`config.mk`:
```
export PLATFORM = asap7
export DESIGN_NAME = pa_param_loader
export DESIGN_NICKNAME = d
export VERILOG_FILES = /design/src/rtl/pa_param_loader.sv
export SDC_FILE = /design/constraint.sdc
export NUM_CORES = 1
export LEC_CHECK = 0
export BUFFER_PORTS_ARGS = -buffer_cell BUFx3_ASAP7_75t_R
export CORE_MARGIN = 0.5
export CORE_UTILIZATION = 55
export CORNER = BC
export CTS_CLUSTER_SIZE = 30
export DETAILED_ROUTE_END_ITERATION = 16
export GPL_ROUTABILITY_DRIVEN = 1
export PLACE_DENSITY_LB_ADDON = 0.12
export SYNTH_ARGS = -nofsm -noshare
export SYNTH_HDL_FRONTEND = slang
export SYNTH_SLANG_ARGS = --single-unit
```
`constraint.sdc`:
```
# times in ps, capacitances in fF
create_clock -name clk -period 454 [get_ports clk]
set_input_delay 22.7 -clock clk [delete_from_list [all_inputs] [get_ports clk]]
set_output_delay 22.7 -clock clk [all_outputs]
set_load 10 [all_outputs]
```
`src/rtl/pa_param_loader.sv`:
```
// pa_param_loader: fills the shift/multiplier/bias requant buffers from memory, then launches the PE array
//   clk, rst_n                       clock, async active-low reset
//   start, load_mask, ch_count       load request; mask bit0 shifts, bit1 multipliers, bit2 bias
//   shift_base, multi_base, bias_base byte base address of each parameter array
//   mem_req, mem_addr, read_rdy, read_acq, data   memory read handshake
//   buf_wr, buf_wr_sel, buf_idx, buf_wdata        buffer write port
//   busy, pa_start                   loader active, one-cycle PE-array launch
module pa_param_loader #(
  parameter int NUM_CH = 16,
  parameter int AW = 32
) (
  input  logic          clk,
  input  logic          rst_n,
  input  logic          start,
  input  logic [2:0]    load_mask,
  input  logic [31:0]   ch_count,
  input  logic [AW-1:0] shift_base,
  input  logic [AW-1:0] multi_base,
  input  logic [AW-1:0] bias_base,
  output logic          mem_req,
  output logic [AW-1:0] mem_addr,
  input  logic          read_rdy,
  output logic          read_acq,
  input  logic [31:0]   data,
  output logic          buf_wr,
  output logic [1:0]    buf_wr_sel,
  output logic [3:0]    buf_idx,
  output logic [31:0]   buf_wdata,
  output logic          busy,
  output logic          pa_start
);
  typedef enum logic [1:0] {IDLE, FETCH, WRITE, GO} state_t;
  state_t state, state_nx;
  logic [2:0] mask;
  logic [AW-1:0] sbase, mbase, bbase, base;
  logic [4:0] n, n_in;
  logic [1:0] sel, first_sel, next_sel;
  logic [3:0] idx;
  logic last, has_next;
  always_comb begin
    n_in = (ch_count > 32'(NUM_CH)) ? 5'(NUM_CH) : ch_count[4:0];
    first_sel = load_mask[0] ? 2'd0 : load_mask[1] ? 2'd1 : 2'd2;
    has_next = (sel == 2'd0) ? |mask[2:1] : (sel == 2'd1) && mask[2];
    next_sel = (sel == 2'd0 && mask[1]) ? 2'd1 : 2'd2;
    // idx < n-1 written without subtraction so n == 1 needs no special case
    last = ({1'b0, idx} + 5'd1) >= n;
    base = (sel == 2'd0) ? sbase : (sel == 2'd1) ? mbase : bbase;
    mem_addr = (state == FETCH) ? base + AW'({idx, 2'b00}) : '0;
    busy = state != IDLE;
    mem_req = state == FETCH;
    read_acq = state == FETCH;
    buf_wr = state == WRITE;
    pa_start = state == GO;
    state_nx = state;
    case (state)
      IDLE:  state_nx = !start ? IDLE : (n_in == 5'd0 || load_mask == 3'd0) ? GO : FETCH;
      FETCH: state_nx = read_rdy ? WRITE : FETCH;
      WRITE: state_nx = (!last || has_next) ? FETCH : GO;
      GO:    state_nx = IDLE;
    endcase
  end
  always_ff @(posedge clk or negedge rst_n) begin
    if (!rst_n) begin
      state <= IDLE;
      mask <= '0;
      sbase <= '0;
      mbase <= '0;
      bbase <= '0;
      n <= '0;
      sel <= '0;
      idx <= '0;
      buf_wr_sel <= '0;
      buf_idx <= '0;
      buf_wdata <= '0;
    end else begin
      state <= state_nx;
      if (state == IDLE && start) begin
        mask <= load_mask;
        sbase <= shift_base;
        mbase <= multi_base;
        bbase <= bias_base;
        n <= n_in;
        sel <= first_sel;
        idx <= '0;
      end
      // write-port fields are captured with the data so they hold between writes
      if (state == FETCH && read_rdy) begin
        buf_wdata <= data;
        buf_wr_sel <= sel;
        buf_idx <= idx;
      end
      if (state == WRITE) begin
        if (!last) idx <= idx + 4'd1;
        else if (has_next) begin
          sel <= next_sel;
          idx <= '0;
        end
      end
    end
  end
endmodule

```
==> impl_metrics.ini, run 1 <==
[status]
status = finished with violations
violations = hold timing

[yosys]
synth-seq-cells = 149
syn_inst = 908
synth_top_cells_by_area = DFFASRHQNx1 (45%), AO21x1 (11%), AND2x2 (6.3%)
synth.most_common_cell = AO21x1
ys_async_sr_fraction_pct = 100.0
synthFlopType = DFFASRHQNx1
synth_common_cells = AO21x1 (162), DFFASRHQNx1 (149), AND2x2 (91)
syn_area_per_cell_um2 = 0.1397
synth_area_um2 = 126.9
netlist.area_leader.share_pct = 44.52
synth_warnings = 1
synth.distinct_cells = 41
synth.largest_area_cell = DFFASRHQNx1
seq_area_frac_synth_pct = 44.52

[global_routing]
grt_pass1_wl_um = 5033
grt_max_degree = 70
grt_overflow = 0
track_usage_pct = 14.89
grt_pass1_vias = 10595

[timing]
max_freq_mhz = 2285
timing.final.crit_share_pct = 96.39
drv_slew = 0
holdWs_ps = -1.739
worstMarginPinSlew_ps = 237.3
clock-skew-final_ps = 4.378
rsz0062_at_grt = false
layout_min_cycle_time_ps = 437.6
finalHoldViolCount = 2
max_slew_margin_pct = 25.85
tns_ps = 0
setup_slack_ps = 16.37
setup_viol = 0

[placement]
dp_cells = 1365
routabilityCongestion = 0.6376
pre_cts_slack_ps = 69.64
dpl.hpwl_um = 2239
port_buffers = 241
place_area_um2 = 154.6

[critical_path]
critPathLaunchType = flip-flop
path_class = flip-flop to primary output
cp.arrival_ps = 415
startpoint = idx[0]$_DFF_PN0_
cp_max_fo = 10
critical_path_required_ps = 431
reg2reg_from = state[0]$_DFF_PN0_
end_kind = primary output

[final_layout]
fin_util_pct = 81.80
nNetsFinal = 1798
fill_cells = 1050
final_layout_size_suffix_gt1_share_pct = 51.00
fin_cells = 1755
antennaDiodeCount = 0
syn2layout_area_growth_pct = 47.40
fin_area_um2 = 187.0

[drt]
routed-wl-m3_um = 1693
drt-m2-wl_um = 1118
wl_um = 3394
wl_m4_um = 450
viasPerCell = 6.648
drc = 0
vias = 11667
wl_per_cell_um = 1.934
firstDrtPassIters = 4
antenna_left = 0
drt_iter0_markers = 284

[clocking]
cts_buffer_depth = 2
cts_buffers = 17
clk_latency_ps = 63
cts_sinks = 149
htreeDepth = 4
path_clk_slew_ps = 13
cts-root-buf = BUFx4
cts_tree = built

[floorplanning]
rows = 56
io_pins = 242
fp.dieArea_um2 = 262.1
die_w_um = 16.19
fp.dieH_um = 16.19
core_area_um2 = 228.6
initial_core_util_pct = 55.50

[power_and_ir_drop]
power_mw = 3.854
leakagePower_nw = 97.95
ir_drop_mv = 9.242
powerDensity_nw_per_um2 = 20610

[flow_run]
maxCapViolations = 0

[hold_path]
hold_path_class = input pin to asynchronous set/reset pin
-- final cells by class --
| type | count | area [um^2] | share of cell area, % |
|---|---|---|---|
| Clock buffer | 19 | 3.674 | 1.965 |
| Clock inverter | 13 | 2.391 | 1.279 |
| Inverter | 86 | 3.820 | 2.043 |
| Multi-Input combinational cell | 619 | 62.64 | 33.49 |
| Sequential cell | 149 | 56.48 | 30.20 |
| Tap cell | 112 | 3.266 | 1.746 |
| Tie cell | 149 | 6.517 | 3.485 |
| Timing Repair Buffer | 608 | 48.23 | 25.79 |
-- worst max-delay path, cell delays in order (launching register included) --
cell         delay (ps)
DFFASRHQNx1          67
INVx1                30
OAI21x1              20
INVx1                16
FAx1                 30
AND2x2               28
AND2x2               15
OA31x2               25
OR4x2                42
OR5x1                39
AND3x2               17
BUFx3                20
-- path summary, 6_finish.rpt --
path	end	depth (start not counted)	slack [ps]
worst max register to register	bbase[19]$_DFFE_PN0P_	5	170
max in group asynchronous	mbase[27]$_DFFE_PN0P_	4	348
min in group clk	sel[0]$_DFF_PN0_	5	2
worst min register to register	mbase[21]$_DFFE_PN0P_	2	48
worst min-delay path	bbase[28]$_DFFE_PN0P_	3	-2
worst max-delay path	mem_addr[26]	11	16
-- cell families (layout without fill, tap and decap cells) --
family | count (synthesis) | count (layout) | share of synthesized area [%]
and+or+nand+nor | 330 | 330 | 23.80
AOI/OAI and AO/OA | 279 | 279 | 24.12
DFF | 149 | 149 | 44.52
buffers and inverters | 139 | 726 | 6.274
xor gates and xnor gates | 7 | 7 | 0.8849
adders and majority gates | 3 | 3 | 0.3677
other | 1 | 149 | 0.03447
-- layout by cell type (no fill, tap or decap), types with 2 or more instances in the layout --
| cell type | instances |
|---|---|
| AO22x1 | 8 |
| MAJx2 | 2 |
| AOI211x1 | 5 |
| OA21x2 | 27 |
| INVx1 | 84 |
| NOR2x1 | 89 |
| AO31x2 | 3 |
| XNOR2x2 | 6 |
| NOR3x1 | 2 |
| INVx4 | 3 |
| AOI22x1 | 6 |
| BUFx6f | 4 |
| OR5x1 | 10 |
| OR4x1 | 12 |
| BUFx3 | 248 |
| AOI21x1 | 16 |
| OR2x2 | 21 |
| AO32x1 | 2 |
| NAND3x1 | 4 |
| AO211x2 | 15 |
| AND3x1 | 23 |
| BUFx10 | 16 |
| AND2x4 | 2 |
| DFFASRHQNx1 | 149 |
| BUFx2 | 357 |
| AND4x1 | 11 |
| OR3x1 | 10 |
| OA31x2 | 4 |
| OAI21x1 | 9 |
| AO221x1 | 2 |
| INVx5 | 4 |
| CKINVDCx5p33 | 3 |
| OA211x2 | 19 |
| AO21x1 | 162 |
| TIEHIx1 | 149 |
| CKINVDCx6p67 | 2 |
| INVx3 | 2 |
| AND2x2 | 91 |
| NAND2x1 | 50 |
-- report_power, final --
part / leakage [nW] / switching (mW) / total [mW] / internal, mW
Combinational: 76.4 / 1.35 / 2.39 / 1.04
Sequential: 17.0 / 0.170 / 0.986 / 0.815
Clock: 4.55 / 0.226 / 0.474 / 0.248
Total: 98.0 / 1.75 / 3.85 / 2.10
-- sequential cells by signal, indices dropped and copies added, names as in the netlist --
| register | cells |
|---|---|
| mbase | 32 |
| buf_wr_sel | 2 |
| mask | 2 |
| sel | 2 |
| bbase | 32 |
| idx | 4 |
| state | 2 |
| sbase | 32 |
| buf_idx | 4 |
| buf_wdata | 32 |
| n | 5 |
-- metal layers --
| layer | GRT usage [%] | vias up | part of all wire (%) |
|---|---|---|---|
| M3 | 29.02 | 1048 | 50 |
| M7 | 0 | - | 0 |
| M4 | 4.384 | 202 | 13 |
| M5 | 4.212 | 2 | 3.9 |
| M6 | 0 | 0 | 0 |
| M1 | - | 4361 | - |
| M2 | 36.11 | 6054 | 33 |
-- timing repair --
action	4_1_cts	5_1_grt
gates resized for setup	0	1
hold buffers	281	75
setup buffers	0	2
endpoints found under the hold margin	197	41
endpoints found under the setup margin	0	12
No activity file was read; power rests on OpenSTA's default activity.
==> run 2: changes to the inputs <==
Settings changed: PLACE_DENSITY set to 0.82, PLACE_DENSITY_LB_ADDON 0.12 to unset.
Clock period 454 ps to 540 ps, I/O delays scaled along.
==> impl_metrics.ini, run 2 (synthesis gave the netlist of run 1 again) <==
[floorplanning]
rows = 56
die_w_um = 16.19
fp.dieArea_um2 = 262.1
core_area_um2 = 228.6
io_pins = 242
initial_core_util_pct = 55.50
fp.dieH_um = 16.19

[power_and_ir_drop]
switching_power_mw = 1.489
leakagePower_nw = 96.20
netSwitchingFraction_pct = 46.17
powerDensity_nw_per_um2 = 17430
pwr-share-clk_pct = 12.6
ir_drop_mv = 7.553
p_int_mw = 1.737
power_mw = 3.226
seqPwrFrac_pct = 26.1
combPwrFrac_pct = 61.3

[drt]
viasPerCell = 6.877
antenna_left = 0
drt-m2-wl_um = 1076
wl_m4_um = 505
wl_um = 3625
firstDrtPassIters = 4
wl_per_cell_um = 2.101
drt_iter0_markers = 318
vias = 11862
routed-wl-m3_um = 1875
drc = 0

[status]
violations = hold timing
status = finished with violations

[clocking]
cts_buffer_depth = 2
htreeDepth = 4
clk_latency_ps = 62
cts_hold_buf = 280
path_clk_slew_ps = 16
postCtsSetupRepairBufs = 0
cts_buffers = 17
cts_resized = 0
cts_tree = built
cts_sinks = 149
cts-root-buf = BUFx4

[critical_path]
cp.arrival_ps = 464
r2r_setup_slack_ps = 247
cp_max_fo = 18
path_class = flip-flop to primary output
critical_path_required_ps = 513
end_kind = primary output
critPathLaunchType = flip-flop

[timing]
max_slew_margin_pct = 19.02
layout_min_cycle_time_ps = 491.2
drv_slew = 0
holdWs_ps = -4.490
max_freq_mhz = 2036
timing.final.crit_share_pct = 90.97
setup_viol = 0
clock-skew-final_ps = 3.346
worstMarginPinSlew_ps = 259.1
rsz0062_at_grt = false
finalHoldViolCount = 6
tns_ps = 0

[final_layout]
final_cell_mix = BUFx2 (333), BUFx3 (244), AO21x1 (162)
fin_util_pct = 80.98
fill_cells = 957
fin_area_um2 = 185.1
syn2layout_area_growth_pct = 45.91
final_common_cell = BUFx2
nNetsFinal = 1768
antennaDiodeCount = 0
final_layout_size_suffix_gt1_share_pct = 50.03

[placement]
place_area_um2 = 154.2
routabilityCongestion = 0.6151
port_buffers = 241
dpl.hpwl_um = 2216

[flow_run]
maxCapViolations = 0

[global_routing]
grt_max_degree = 115
grt_pass1_wl_um = 5263
grt_pass1_vias = 10667
grt_overflow = 0
track_usage_pct = 15.64

[hold_path]
hold_path_class = input pin to asynchronous set/reset pin
-- run 2: cell count changes in the layout (fill, tap and decap cells not counted), moves of 2 or more --
cell,change
BUFx3,-4
CKINVDCx6p67,+2
BUFx6f,-2
BUFx2,-24
-- run 2: critical path, stage by stage (launching register included) --
cell         delay, ps
DFFASRHQNx1         83
OA211x2             57
OAI21x1             18
INVx1               15
FAx1                36
AND2x2              23
AND2x2              16
OA31x2              28
NOR3x1              45
AO21x1              27
OA211x2             25
BUFx3               22
-- run 2: worst paths after layout --
kind                                  startpoint                  endpoint  cells after the start
min                                        rst_n  buf_wdata[5]$_DFFE_PN0P_                      2
max                             sel[1]$_DFF_PN0_              mem_addr[18]                     11
max reg2reg                   state[0]$_DFF_PN0_     bbase[11]$_DFFE_PN0P_                      5
min reg2reg                mbase[22]$_DFFE_PN0P_     mbase[22]$_DFFE_PN0P_                      2
max in group asynchronous                  rst_n    buf_idx[3]$_DFFE_PN0P_                      3
min in group clk                   multi_base[1]      mbase[1]$_DFFE_PN0P_                      4
-- run 2: layout make-up --
cell class,instances,area [um^2],area share (%)
Clock buffer,18,3.441,1.859
Clock inverter,14,3.251,1.756
Inverter,86,3.820,2.063
Multi-Input combinational cell,619,62.50,33.76
Sequential cell,149,56.48,30.51
Tap cell,112,3.266,1.764
Tie cell,149,6.517,3.521
Timing Repair Buffer,578,45.84,24.76
-- run 2: power by group through the flow --
stage	registers, mW	clock network, mW	logic, mW
floorplan	0.795	0	1.50
global placement	0.841	0	1.78
detailed placement	0.842	0	1.79
CTS	0.834	0.404	1.93
global route	0.849	0.418	2.03
finish	0.842	0.406	1.98
-- run 2: routing by layer --
layer  vias up  share of wire (%)  global-route usage (%)
M4         222                 14                   4.235
M2        6181                 30                   34.98
M7           -                  0                       0
M6           0                  0                       0
M5           2                4.6                   5.033
M3        1156                 52                   32.60
M1        4301                  -                       -
-- run 2: per-stage QoR --
step           hold WS, ps  setup WS [ps]  instances
6_report            -4.490          48.77       1725
5_1_grt             -3.053          34.57       1725
4_1_cts             -13.83          50.62       1673
3_5_place_dp         40.71          117.4       1361
3_3_place_gp         40.70          122.4       1361
2_1_floorplan        10.10          153.3       1056
==> run 3: changes to the inputs <==
Settings changed: REMOVE_ABC_BUFFERS set to 1.
==> impl_metrics.ini, run 3 (synthesis gave the netlist of run 1 again) <==
[clocking]
htreeDepth = 4
postCtsSetupRepairBufs = 0
clk_latency_ps = 62
cts_buffer_depth = 2
cts_buffers = 17
cts-root-buf = BUFx4
cts_hold_buf = 280
path_clk_slew_ps = 13
cts_resized = 0
cts_tree = built
cts_sinks = 149

[drt]
antenna_left = 0
vias = 11599
wl_um = 3440
firstDrtPassIters = 4
drt_iter0_markers = 311
routed-wl-m3_um = 1790
viasPerCell = 6.748
drt-m2-wl_um = 1086
wl_per_cell_um = 2.001
wl_m4_um = 402
drc = 0

[critical_path]
critPathLaunchType = flip-flop
end_kind = primary output
cp.arrival_ps = 460
cp_max_fo = 41
critical_path_required_ps = 513
path_class = flip-flop to primary output

[placement]
dpl.hpwl_um = 2063
port_buffers = 241
routabilityCongestion = 0.5756

[final_layout]
fin_util_pct = 80.10
final_cell_mix = BUFx2 (328), BUFx3 (244), AO21x1 (162)
nNetsFinal = 1763
final_layout_size_suffix_gt1_share_pct = 49.84
register_area_um2 = 56.48
final_common_cell = BUFx2
multi_input_area_um2 = 62.50
syn2layout_area_growth_pct = 44.32
fill_cells = 997
antennaDiodeCount = 0

[global_routing]
grt_pass1_wl_um = 5231
track_usage_pct = 15.49
grt_max_degree = 93
grt_pass1_vias = 10738
grt_overflow = 0

[timing]
worstMarginPinSlew_ps = 230.0
finalHoldViolCount = 1
setup_viol = 0
timing.final.crit_share_pct = 90.22
rsz0062_at_grt = false
max_slew_margin_pct = 28.11
clock-skew-final_ps = 4.118
max_freq_mhz = 2053
holdWs_ps = -0.1030
layout_min_cycle_time_ps = 487.2
tns_ps = 0
drv_slew = 0

[floorplanning]
rows = 56
fp.dieH_um = 16.19
fp.dieArea_um2 = 262.1
initial_core_util_pct = 55.50
die_w_um = 16.19
io_pins = 242
core_area_um2 = 228.6

[power_and_ir_drop]
ir_drop_mv = 6.495
leakagePower_nw = 95.82
powerDensity_nw_per_um2 = 17350

[hold_path]
hold_path_class = input pin to asynchronous set/reset pin

[status]
status = finished with violations
violations = hold timing

[flow_run]
maxCapViolations = 0
## run 3: path summary, 6_finish.rpt
kind,from,end,slack (ps),cells past startpoint
min reg2reg,buf_wdata[24]$_DFFE_PN0P_,buf_wdata[24]$_DFFE_PN0P_,48,2
min,rst_n,mbase[23]$_DFFE_PN0P_,-0.1,3
max reg2reg,state[0]$_DFF_PN0_,mbase[15]$_DFFE_PN0P_,237,5
min in group clk,multi_base[27],mbase[27]$_DFFE_PN0P_,0.4,4
max in group asynchronous,rst_n,bbase[3]$_DFFE_PN0P_,420,4
max,sel[0]$_DFF_PN0_,mem_addr[23],53,9
## run 3: layout make-up
class	count	area share, %
Multi-Input combinational cell	619	34.13
Sequential cell	149	30.85
Timing Repair Buffer	573	24.83
Tie cell	149	3.559
Inverter	86	2.086
Clock buffer	19	2.007
Tap cell	112	1.784
Clock inverter	12	0.7485
## run 3: per-stage QoR
stage / std cells / hold WS [ps] / setup slack (ps) / instance area [um^2] / total power [mW]
after floorplan: 1003 / 10.10 / 12.84 / 129.2 / 2.336
after global placement: 1361 / 40.68 / 130.0 / 154.2 / 2.605
after detailed placement: 1361 / 40.82 / 128.1 / 154.2 / 2.618
after CTS: 1672 / -13.43 / 60.74 / 179.7 / 3.126
after global routing: 1719 / -0.3392 / 40.20 / 183.1 / 3.255
final: 1719 / -0.1030 / 52.82 / 183.1 / 3.178
## run 3: report_power, final
part	switching, mW	total [mW]	leakage [nW]	internal, mW
Clock	0.187	0.392	4.38	0.205
Sequential	0.149	0.834	17.0	0.686
Combinational	1.11	1.95	74.4	0.841
## run 3: routing by layer
| metal | global-route usage [%] | vias up | share of wire (%) |
|---|---|---|---|
| M2 | 34.36 | 6084 | 32 |
| M6 | 0 | 0 | 0 |
| M5 | 4.987 | 0 | 4.7 |
| M7 | 0 | - | 0 |
| M1 | - | 4290 | - |
| M3 | 32.87 | 1032 | 52 |
| M4 | 3.726 | 193 | 12 |
## run 3: worst max-delay path, stage by stage, from the launching register on
cell	delay, ps
DFFASRHQNx1	72
BUFx3	51
INVx4	29
AO211x2	27
AO22x1	28
OR5x1	38
NOR3x1	51
AND4x1	38
OA21x2	18
BUFx3	20
